[src/rtl/vga_sprite_engine.sv]
// vga_sprite_engine
//   VGA timing generator with a fixed-priority rectangle sprite compositor.
//   Sprite fields are written into shadow registers. A commit request copies
//   the whole shadow set into the active set at the next frame boundary, so a
//   frame is never drawn from a half-updated sprite set.
//
// Ports
//   clk            system clock
//   reset          synchronous active-high reset
//   pixel_strobe   pixel enable; counters and video outputs advance only here
//   wr_en          shadow register write strobe
//   wr_sprite      target sprite index (indices >= NUM_SPRITES are ignored)
//   wr_field       0=x1 1=y1 2=x2 3=y2 4=color 5=enable 6=commit 7=reserved
//   wr_data        field data
//   h_sync/v_sync  registered sync outputs, asserted level SYNC_POL
//   r, g, b        registered pixel colour
//   frame_start    one-cycle pulse when the counters wrap to h=0, v=0
//   commit_pending commit requested but not yet applied
module vga_sprite_engine #(
  parameter int H_SYNC_START = 16,
  parameter int H_SYNC_END   = 112,
  parameter int H_DRAW_START = 160,
  parameter int H_TOTAL      = 800,
  parameter int V_SYNC_START = 10,
  parameter int V_SYNC_END   = 12,
  parameter int V_DRAW_START = 45,
  parameter int V_TOTAL      = 525,
  parameter bit SYNC_POL     = 1'b1,
  parameter int NUM_SPRITES  = 4,
  parameter int COLOR_W      = 1,
  parameter int BG_COLOR     = 0
) (
  input  logic               clk,
  input  logic               reset,
  input  logic               pixel_strobe,
  input  logic               wr_en,
  input  logic [3:0]         wr_sprite,
  input  logic [2:0]         wr_field,
  input  logic [11:0]        wr_data,
  output logic               h_sync,
  output logic               v_sync,
  output logic [COLOR_W-1:0] r,
  output logic [COLOR_W-1:0] g,
  output logic [COLOR_W-1:0] b,
  output logic               frame_start,
  output logic               commit_pending
);

  localparam int CW = 3 * COLOR_W;

  logic [9:0] h_count_r;
  logic [9:0] v_count_r;

  // Shadow (CPU-visible) and active (displayed) sprite sets.
  logic [9:0]             shd_x1_r    [NUM_SPRITES];
  logic [9:0]             shd_x2_r    [NUM_SPRITES];
  logic [8:0]             shd_y1_r    [NUM_SPRITES];
  logic [8:0]             shd_y2_r    [NUM_SPRITES];
  logic [CW-1:0]          shd_color_r [NUM_SPRITES];
  logic [NUM_SPRITES-1:0] shd_en_r;
  logic [9:0]             act_x1_r    [NUM_SPRITES];
  logic [9:0]             act_x2_r    [NUM_SPRITES];
  logic [8:0]             act_y1_r    [NUM_SPRITES];
  logic [8:0]             act_y2_r    [NUM_SPRITES];
  logic [CW-1:0]          act_color_r [NUM_SPRITES];
  logic [NUM_SPRITES-1:0] act_en_r;

  logic          h_end_s;
  logic          v_end_s;
  logic          boundary_s;
  logic          wr_ok_s;
  logic          commit_req_s;
  logic [9:0]    x_s;
  logic [8:0]    y_s;
  logic          visible_s;
  logic          hit_any_s;
  logic [CW-1:0] hit_color_s;
  logic [CW-1:0] pix_s;
  logic          hs_s;
  logic          vs_s;
  logic          unused_ok_s;

  // wr_data[11:10] carries no field.
  assign unused_ok_s = &{1'b0, wr_data[11:10]};

  // Counter wrap, frame boundary and write decode.
  always_comb begin
    h_end_s      = (h_count_r == 10'(H_TOTAL - 1));
    v_end_s      = (v_count_r == 10'(V_TOTAL - 1));
    boundary_s   = pixel_strobe && h_end_s && v_end_s;
    wr_ok_s      = wr_en && ({1'b0, wr_sprite} < 5'(NUM_SPRITES)) && (wr_field <= 3'd5);
    commit_req_s = wr_en && (wr_field == 3'd6);
  end

  // Pixel colour and sync levels for the current (pre-increment) counters.
  always_comb begin
    // Wrapped values during blanking are harmless: visible_s gates the colour.
    x_s         = h_count_r - 10'(H_DRAW_START);
    y_s         = 9'(v_count_r - 10'(V_DRAW_START));
    visible_s   = (h_count_r >= 10'(H_DRAW_START)) && (v_count_r >= 10'(V_DRAW_START));
    hit_any_s   = 1'b0;
    hit_color_s = '0;
    // Walk from lowest to highest priority so the lowest hit index wins.
    for (int i = NUM_SPRITES - 1; i >= 0; i--) begin
      if (act_en_r[i] && (x_s >= act_x1_r[i]) && (x_s <= act_x2_r[i]) &&
          (y_s >= act_y1_r[i]) && (y_s <= act_y2_r[i])) begin
        hit_any_s   = 1'b1;
        hit_color_s = act_color_r[i];
      end else begin
        hit_any_s   = hit_any_s;
        hit_color_s = hit_color_s;
      end
    end
    if (!visible_s) begin
      pix_s = '0;
    end else if (!hit_any_s) begin
      pix_s = CW'(BG_COLOR);
    end else begin
      pix_s = hit_color_s;
    end
    hs_s = (h_count_r >= 10'(H_SYNC_START)) && (h_count_r < 10'(H_SYNC_END));
    vs_s = (v_count_r >= 10'(V_SYNC_START)) && (v_count_r < 10'(V_SYNC_END));
  end

  // Horizontal and vertical position counters.
  always_ff @(posedge clk) begin
    if (reset) begin
      h_count_r <= 10'd0;
      v_count_r <= 10'd0;
    end else if (pixel_strobe) begin
      if (h_end_s) begin
        h_count_r <= 10'd0;
        v_count_r <= v_end_s ? 10'd0 : v_count_r + 10'd1;
      end else begin
        h_count_r <= h_count_r + 10'd1;
      end
    end
  end

  // Registered video outputs, loaded on strobe cycles only.
  always_ff @(posedge clk) begin
    if (reset) begin
      h_sync      <= ~SYNC_POL;
      v_sync      <= ~SYNC_POL;
      {r, g, b}   <= '0;
      frame_start <= 1'b0;
    end else if (pixel_strobe) begin
      h_sync      <= hs_s ? SYNC_POL : ~SYNC_POL;
      v_sync      <= vs_s ? SYNC_POL : ~SYNC_POL;
      {r, g, b}   <= pix_s;
      frame_start <= h_end_s && v_end_s;
    end else begin
      frame_start <= 1'b0;
    end
  end

  // Shadow writes, commit tracking and the frame-boundary shadow-to-active copy.
  always_ff @(posedge clk) begin
    if (reset) begin
      for (int i = 0; i < NUM_SPRITES; i++) begin
        shd_x1_r[i]    <= 10'd0;
        shd_x2_r[i]    <= 10'd0;
        shd_y1_r[i]    <= 9'd0;
        shd_y2_r[i]    <= 9'd0;
        shd_color_r[i] <= '0;
        act_x1_r[i]    <= 10'd0;
        act_x2_r[i]    <= 10'd0;
        act_y1_r[i]    <= 9'd0;
        act_y2_r[i]    <= 9'd0;
        act_color_r[i] <= '0;
      end
      shd_en_r       <= '0;
      act_en_r       <= '0;
      commit_pending <= 1'b0;
    end else begin
      for (int i = 0; i < NUM_SPRITES; i++) begin
        if (wr_ok_s && (wr_sprite == 4'(i))) begin
          case (wr_field)
            3'd0:    shd_x1_r[i]    <= wr_data[9:0];
            3'd1:    shd_y1_r[i]    <= wr_data[8:0];
            3'd2:    shd_x2_r[i]    <= wr_data[9:0];
            3'd3:    shd_y2_r[i]    <= wr_data[8:0];
            3'd4:    shd_color_r[i] <= wr_data[CW-1:0];
            3'd5:    shd_en_r[i]    <= wr_data[0];
            default: shd_en_r[i]    <= shd_en_r[i];
          endcase
        end
      end
      // Non-blocking copy reads pre-write shadow values in a same-cycle write.
      if (boundary_s && commit_pending) begin
        act_x1_r    <= shd_x1_r;
        act_x2_r    <= shd_x2_r;
        act_y1_r    <= shd_y1_r;
        act_y2_r    <= shd_y2_r;
        act_color_r <= shd_color_r;
        act_en_r    <= shd_en_r;
        // A commit arriving on the boundary itself waits for the next one.
        commit_pending <= commit_req_s;
      end else if (commit_req_s) begin
        commit_pending <= 1'b1;
      end
    end
  end

endmodule

[config.mk]
export PLATFORM = ihp-sg13g2
export DESIGN_NAME = vga_sprite_engine
export DESIGN_NICKNAME = d
export VERILOG_FILES = /design/src/rtl/vga_sprite_engine.sv
export SDC_FILE = /design/constraint.sdc
export NUM_CORES = 1
export LEC_CHECK = 0
export BUFFER_PORTS_ARGS = -buffer_cell sg13g2_buf_1
export CAP_MARGIN = 0
export CORE_MARGIN = 20
export CORE_UTILIZATION = 45
export CTS_CLUSTER_SIZE = 6
export DETAILED_ROUTE_END_ITERATION = 10
export SLEW_MARGIN = 20
export SYNTH_ARGS = -nofsm -noshare
export SYNTH_HDL_FRONTEND = slang
export SYNTH_SLANG_ARGS = --single-unit
[constraint.sdc]
create_clock -name clk -period 2.66 [get_ports clk]
set_input_delay 0.133 -clock clk [delete_from_list [all_inputs] [get_ports clk]]
set_output_delay 0.133 -clock clk [all_outputs]
set_load 0.005 [all_outputs]
==> results of run 1 <==
kinds of logic after synthesis:
logic type                count (synthesis)  share of synthesized area
buffers and inverters                   334                     0.0755
muxes                                     6                    0.00295
DFF                                     363                      0.482
AOI/OAI and AO/OA                       639                      0.170
xor gates and xnor gates                 29                     0.0114
other                                     1                   0.000197
and+or+nand+nor                        1189                      0.258
stage by stage:
step	worst slack [ns]	instance area (µm²)	cells
2_1_floorplan	0.791	39500	2923
5_1_grt	0.0335	43100	3043
6_report	0.208	43100	3043
3_3_place_gp	0.340	39400	2961
3_5_place_dp	0.251	39400	2961
4_1_cts	0.226	43100	3043
worst max-delay path, stage by stage, from the launching register on:
cell and delay, ns:
dfrbpq_1 0.23, buf_1 0.19, buf_1 0.22, xor2_1 0.18, buf_1 0.16, or2_1 0.10
o21ai_1 0.05, or2_1 0.13, o21ai_1 0.15, nand4_1 0.12, buf_1 0.17, nor4_1 0.22
a221oi_1 0.15, and3_1 0.12, a221oi_1 0.12
Yosys cell counts, drive strengths merged:
master and instances:
buf 278, nand2 742, dfrbpq 363, nor2b 48, or2 34, nand3b 10, and3 9, xor2 3
or4 7, nand3 57, inv 56, a22oi 32, nor2 117, o21ai 128, mux2 6, xnor2 26
nand4 25, nor4 26, or3 6, nand2b 57, and2 18, a221oi 58, a21oi 400, and4 3
tiehi 1, nor3 30, a21o 21
worst paths after layout:
path	startpoint	end	slack (ns)	cells after the start
worst min-delay path	wr_data[3]	shd_x2_r[23]	0.07	3
worst min register to register	act_x2_r[7]	act_x2_r[7]	0.29	2
worst max register to register	h_count_r[5]	b	0.21	14
worst max-delay path	h_count_r[5]	b	0.21	14
metal layers:
layer | vias to the layer above | wire length, µm
Metal5 | - | 159
Metal4 | 19 | 2660
Metal3 | 488 | 40600
Metal2 | 8342 | 39100
Metal1 | 9433 | -
area by class of cell:
cell class / instances / share of cell area
sequential: 363 / 0.413
inverter: 56 / 0.00728
multi-input combinational: 1863 / 0.378
timing repair buffer: 316 / 0.0553
clock buffer: 82 / 0.0858
tie: 363 / 0.0611
flip-flops by register name, indices dropped and copies added (netlist names), 12 cells and up:
register / count
act_y2_r: 36
act_x1_r: 40
shd_x2_r: 40
act_x2_r: 40
act_color_r: 12
act_y1_r: 36
shd_y2_r: 36
shd_y1_r: 36
shd_x1_r: 40
shd_color_r: 12
power by group:
group | switching [mW] | total (mW) | internal (mW)
logic | 0.206 | 0.247 | 0.0410
registers | 0.00562 | 7.42 | 7.41
clock network | 1.89 | 6.34 | 4.44
==> metrics.csv, run 1 <==
metric;value;unit
pin count of the biggest net entering global routing;17;
Rows;75;
GRT Util Overall;0.101;
ANT cells;0;
commonest non-fill, non-tap cell in the layout;nand2_1;
I/O pin count;30;
Yosys reg bits;363;
crit path capture type;flop;
GR Metal2 Demand/Resource;0.228;
post-synth top area cell;dfrbpq_1;
Fin Clk Skew;0.00741;ns
Synth Cell Area;36900;µm²
Worst EP arrival;2.63;ns
Post-Syn Instances;2561;
Final Setup Violations;0;
clock sink count;363;
drt first pass iters;5;
Period Utilization, post-route;0.922;
chip width;326;µm
synthesized area per cell;14.4;µm²
Final Hold Fails;0;
dpl hpwl;65.2;mm
n_taps;0;
setup_tns;0;ns
global route total overflow;0;
Hold Worst Slack;0.0658;ns
global-route wire length before repair;127;mm
fin crit period;2.45;ns
Max H-tree Level;4;
# resized after CTS;0;
# hold bufs at CTS;0;
antenna-violating nets left;0;
top-area cell type share of the netlist area;0.482;
fillers;4572;
worst rel slew slack;0.804;
routed len/inst;27.1;µm
VDD IR max;8.38;mV
TritonCTS buffer count;78;
TritonCTS clock tree;built;
Hold Path Class;in -> reg;
clock buffer depth;3;
Metal4 usage;0.000120;
static leakage;2570;nW
clock root buffer;buf_16;
Syn. warnings;1;
CORE AREA;81000;µm²
RSZ-0062 raised after global routing;false;
Metal3 GRT Util;0.179;
number of global-route vias before repair;18323;
nature of the critical path startpoint;flop;
Iter 0 DRT Violations;992;
area grow syn2layout;16.9;%
die area;106000;µm²
top achievable clock speed;408;MHz
area occupied by multi-input gates;16300;µm²
max-fanout violation count;1;
pins over their slew limit;0;
Post-Route WL;82.6;mm
Final Util;0.532;
PD cells;325;nW/µm²
initial antenna violation count;0;
crit path max fanout;8;
Post-layout nets;3064;
port bufs;27;
routability cong.;0.478;
sequential area share after synthesis;0.482;
critical path class;reg -> reg;
vias per cell;6.01;
share of cells above drive strength 1;0.0355;
commonest cells after routing, fill and taps aside;742 x nand2_1, 398 x a21oi_1, 363 x dfrbpq_1, 363 x tiehi, 301 x buf_1;
Starting Density;0.455;
Worst-path clk slew;0.02;ns
chip height;326;µm
status;complete, but fails checks;
postcts setup bufs;0;
via count;18282;
Reg area;17800;µm²
ranking of synthesized cells by area;dfrbpq_1 48%, nand2_1 15%, a21oi_1 9.8%, buf_1 3.9%, o21ai_1 3.2%;
max-cap violation count;0;
slew of the pin with the lowest slew margin;0.491;ns
failing checks;fanout limit;
count of cell types in the netlist;36;
GR peak layer;Metal2;
CP Data Required Time;2.83;ns
Power Total;14.0;mW
DRC;0;
clock latency on the worst-skew pair;0.32;ns
No activity file was read; power rests on OpenSTA's default activity.
==> inputs of run 2 (changes only) <==
Clock period 2.66 ns to 2.6 ns, I/O delays scaled along.
==> run 2 against run 1 <==
The run still ends with fanout limit unresolved. Clock skew grew 0.0034 ns. Clock power grew 3%. Fmax increased by 4.0%. Non-clock buffer count up 1. Highest routed layer unchanged.
==> metrics.csv, run 2 (synthesis gave the netlist of run 1 again) <==
metric;value;unit
Internal;12.2;mW
setup_tns;0;ns
Worst EP arrival;2.52;ns
RR Startpoint;h_count_r[6];
Post-layout nets;3065;
crit path capture type;flop;
worst rel slew slack;0.815;
Worst Hold End;shd_y1_r[14];
routability cong.;0.490;
Power Total;14.4;mW
clock sink count;363;
chip height;326;µm
Post-Route WL;83.1;mm
clock latency on the worst-skew pair;0.32;ns
max-fanout violation count;1;
Final Hold Fails;0;
TritonCTS buffer count;78;
Max H-tree Level;4;
sequential fraction of design power;0.529;
CP max-delay cell;o21ai_1;
status;complete, but fails checks;
fillers;4617;
PD cells;332;nW/µm²
pins over their slew limit;0;
Final Setup Violations;0;
TritonCTS clock tree;built;
static leakage;2550;nW
Metal2 wire length;39.4;mm
dpl hpwl;65.1;mm
Comb pwr share;0.018;
Iter 0 DRT Violations;883;
FF-to-FF setup slack;0.24;ns
number of global-route vias before repair;18368;
highest metal used;Metal5;
top achievable clock speed;424;MHz
via count;18195;
Rows;75;
CORE AREA;81000;µm²
GRT Util Overall;0.101;
clock buffer depth;3;
antenna-violating nets left;0;
reg2reg end;g;
Fin Clk Skew;0.0108;ns
area grow syn2layout;17.4;%
# resized after CTS;0;
port bufs;27;
slew of the pin with the lowest slew margin;0.463;ns
critical path class;reg -> reg;
drt first pass iters;5;
Final Util;0.534;
CP dominant cell by count;a221oi_1;
hold path depth;3;
Worst-path clk slew;0.02;ns
crit path max fanout;7;
Metal3 WL post-DR;41.3;mm
share of cells above drive strength 1;0.0401;
nature of the critical path startpoint;flop;
max-cap violation count;0;
n_taps;0;
Hold Path Class;in -> reg;
chip width;326;µm
worst reg-to-reg path cell count;12;
vias per cell;5.98;
Sw Share;0.152;
P_sw;2.19;mW
routed wl Metal4;2.31;mm
RSZ-0062 raised after global routing;false;
failing checks;fanout limit;
initial antenna violation count;0;
clock root buffer;buf_16;
global route total overflow;0;
ANT cells;0;
Clock power frac;0.454;
global-route wire length before repair;127;mm
die area;106000;µm²
VDD IR max;4.94;mV
commonest cells after routing, fill and taps aside;742 x nand2_1, 398 x a21oi_1, 363 x dfrbpq_1, 363 x tiehi, 286 x buf_1;
DRC;0;
fin crit period;2.36;ns
CP Data Required Time;2.77;ns
Period Utilization, post-route;0.906;
routed len/inst;27.3;µm
pin count of the biggest net entering global routing;17;
commonest non-fill, non-tap cell in the layout;nand2_1;
Largest stage delay, worst path;0.25;ns
Hold Crit Start;wr_data[5];
CP cell instances;o21ai_1 > buf_1 > nor2b_1 > a221oi_1 > a221oi_1 > or4_1 > nand4_1 > buf_1 > nor4_1 > a221oi_1 > and3_1 > a221oi_1;
I/O pin count;30;
Starting Density;0.455;
run 2: cell types whose count changed in the layout (fill, tap and decap cells not counted):
cell / previous run / this run
buf_1: 301 / 286
dlygate4sd3_1: 0 / 2
buf_8: 5 / 12
buf_4: 1 / 2
buf_2: 10 / 16
run 2: worst max path at each step:
stage	from	to	slack [ns]	cells past startpoint
after floorplan	v_count_r[0]	b	0.73	14
after global placement	v_count_r[1]	g	0.24	11
after detailed placement	v_count_r[1]	g	0.17	11
after CTS	v_count_r[1]	g	0.15	11
after global routing	h_count_r[6]	g	0.04	12
final	h_count_r[6]	g	0.24	12
run 2: worst max-delay path: cells and delay by family (launching register included):
kind	cells	cell delay (ns)
AOI/OAI and AO/OA	5	0.84
and+or+nand+nor	5	0.81
buffers and inverters	2	0.33
DFF	1	0.23
run 2: per-stage QoR:
| stage | hold slack, ns | instance area (µm²) | instances | setup WS (ns) |
|---|---|---|---|---|
| 2_1_floorplan | 0.271 | 39500 | 2923 | 0.731 |
| 3_3_place_gp | 0.282 | 39500 | 2955 | 0.237 |
| 3_5_place_dp | 0.287 | 39500 | 2955 | 0.168 |
| 4_1_cts | 0.0326 | 43200 | 3039 | 0.152 |
| 5_1_grt | 0.0545 | 43300 | 3044 | 0.0372 |
| 6_report | 0.0790 | 43300 | 3044 | 0.244 |
run 2: routing by layer:
metal / GRT usage / vias up
Metal1: - / 9420
Metal2: 0.225 / 8316
Metal3: 0.182 / 437
Metal4: 0.000718 / 22
Metal5: 0 / -
run 2: power groups by stage:
stage                     clock (mW)  combinational (mW)  sequential [mW]
after floorplan                    0               0.158             7.64
after global placement             0               0.243             7.64
after detailed placement           0               0.244             7.64
after CTS                       6.53               0.247             7.59
after global routing            6.75               0.289             7.59
final                           6.51               0.258             7.59
run 2: timing repair:
action | 4_1_cts | 5_1_grt
hold endpoints to repair | 5 | 0
hold buffers | 2 | 0
setup endpoints to repair | 0 | 3
setup buffers | 0 | 5
run 2: layout make-up:
class	count	area, µm²	area share
sequential	363	17800	0.411
multi-input combinational	1863	16300	0.376
clock buffer	82	3700	0.0855
tie	363	2630	0.0609
timing repair buffer	317	2540	0.0588
inverter	56	314	0.00726
==> inputs of run 3 (changes only) <==
Settings changed: CORE_UTILIZATION 45 to 30.
==> run 3 against run 2 <==
Die area grew 43%. First-iteration DRC count grew 16%. Combinational power shrank 4%. Sequential power is essentially flat. Critical path type unchanged. Via count shrank 1.3%. Critical endpoint unchanged. Count of clock-buffer cells in the layout is the same. The flow still finishes with violations (fanout limit). Clock skew shrank 0.0039 ns. Clock power is essentially flat. Largest cell class unchanged. Cell count is essentially flat. Critical path depth grew 3. Sequential share of layout area grew 0.10 points. Global-route usage shrank 3.2 points.
==> metrics.csv, run 3 (synthesis gave the netlist of run 1 again) <==
metric;value;unit
pin count of the biggest net entering global routing;17;
nature of the critical path startpoint;flop;
routed wl Metal4;3.08;mm
via count;17961;
Final Hold Fails;0;
Rows;92;
Final Setup Violations;0;
max-cap violation count;0;
global route total overflow;0;
setup_tns;0;ns
n_taps;0;
chip width;391;µm
max-fanout violation count;1;
antenna-violating nets left;0;
routed len/inst;26.9;µm
Metal3 GRT Util;0.117;
number of global-route vias before repair;17958;
slew of the pin with the lowest slew margin;0.481;ns
GR peak layer;Metal2;
worst rel slew slack;0.808;
clock buffer depth;3;
I/O pin count;30;
PD cells;332;nW/µm²
failing checks;fanout limit;
Period Utilization, post-route;0.900;
crit path max fanout;8;
chip height;391;µm
top achievable clock speed;427;MHz
static leakage;5080;nW
vias per cell;5.91;
clock sink count;363;
fin crit period;2.34;ns
TritonCTS clock tree;built;
CP cell instances;buf_1 > buf_1 > inv_1 > buf_1 > o21ai_1 > a21oi_1 > nor2_1 > a221oi_1 > nand4_1 > a221oi_1 > buf_2 > a221oi_1 > buf_2 > nand3_1 > a221oi_1;
port bufs;27;
Max H-tree Level;4;
Post-layout nets;3062;
worst path bufs/invs;6;
commonest cells after routing, fill and taps aside;742 x nand2_1, 398 x a21oi_1, 363 x dfrbpq_1, 363 x tiehi, 287 x buf_1;
clock root buffer;buf_16;
DP Cell Count;2954;
GR Metal2 Demand/Resource;0.159;
Metal3 WL post-DR;38.8;mm
critical path class;reg -> reg;
Metal4 usage;0.00273;
dpl hpwl;63.6;mm
final std cells w/o fill;3041;
Post-Route WL;81.7;mm
pins over their slew limit;0;
drt first pass iters;5;
Crit path max-delay family;buffers and inverters;
global-route wire length before repair;125;mm
CP max-delay cell;dfrbpq_1;
Iter 0 DRT Violations;1022;
CORE AREA;122000;µm²
Starting Density;0.303;
Fin Clk Skew;0.00689;ns
Worst EP arrival;2.51;ns
RSZ-0062 raised after global routing;false;
crit path capture type;flop;
VDD IR max;13.8;mV
GRT Util Overall;0.0688;
commonest non-fill, non-tap cell in the layout;nand2_1;
DRC;0;
initial antenna violation count;0;
routability cong.;0.496;
ANT cells;0;
clock latency on the worst-skew pair;0.31;ns
status;complete, but fails checks;
Metal2 wire length;39.8;mm
area grow syn2layout;17.1;%
CP dominant cell by count;a221oi_1;
share of cells above drive strength 1;0.0391;
die area;152000;µm²
Worst-path clk slew;0.02;ns
Hold Path Class;in -> reg;
Largest stage delay, worst path;0.25;ns
TritonCTS buffer count;78;
# resized after CTS;0;
CP Data Required Time;2.77;ns
run 3: changes by cell type in the layout (fill, tap and decap cells not counted):
cell           previous run  this run
buf_1                   286       287
buf_8                    12         6
buf_4                     2         5
dlygate4sd3_1             2         1
run 3: per-stage QoR:
step / total power, mW / utilization / cell area (µm²) / setup slack [ns] / hold slack, ns
final: 14.3 / 0.355 / 43200 / 0.260 / 0.125
after global routing: 14.6 / 0.355 / 43200 / 0.0261 / 0.0857
after CTS: 14.4 / 0.354 / 43100 / 0.210 / 0.0284
after detailed placement: 7.88 / 0.324 / 39400 / 0.283 / 0.283
after global placement: 7.88 / 0.324 / 39400 / 0.294 / 0.282
after floorplan: 7.80 / - / 39500 / 0.731 / 0.271
run 3: worst reg2reg max path: stages (launching register included):
cell      delay [ns]
dfrbpq_1        0.25
buf_1           0.22
buf_1           0.21
inv_1           0.14
buf_1           0.19
o21ai_1         0.13
a21oi_1         0.09
nor2_1          0.11
a221oi_1        0.10
nand4_1         0.08
a221oi_1        0.05
buf_2           0.13
a221oi_1        0.16
buf_2           0.13
nand3_1         0.09
a221oi_1        0.12
run 3: where the power goes:
| part | switching [mW] | internal, mW | total, mW |
|---|---|---|---|
| logic | 0.205 | 0.0426 | 0.248 |
| registers | 0.00499 | 7.58 | 7.59 |
| clock network | 1.96 | 4.54 | 6.51 |
run 3: routing by layer:
metal,share of wire,vias to the layer above
Metal4,0.038,6
Metal1,-,9422
Metal2,0.49,8098
Metal3,0.48,435
Metal5,0.00027,-
run 3: path summary, 6_finish.rpt:
check,cells after the start,start,to,slack [ns]
max reg2reg,15,h_count_r[5],g,0.26
max,15,h_count_r[5],g,0.26
min reg2reg,2,act_x2_r[30],act_x2_r[30],0.29
min,4,pixel_strobe,h_count_r[2],0.12
run 3: what timing repair did:
| action | CTS | global route |
|---|---|---|
| setup buffers | 0 | 4 |
| hold buffers | 1 | 0 |
| setup endpoints to repair | 0 | 3 |
| endpoints found under the hold margin | 1 | 0 |
run 3: layout make-up:
| cell class | count | area, µm² |
|---|---|---|
| fillers | 7861 | 78500 |
| flip-flops and latches | 363 | 17800 |
| multi-input cells | 1863 | 16300 |
| clock buffers | 82 | 3700 |
| tie cells | 363 | 2630 |
| repair buffers | 314 | 2430 |
| inverters | 56 | 314 |
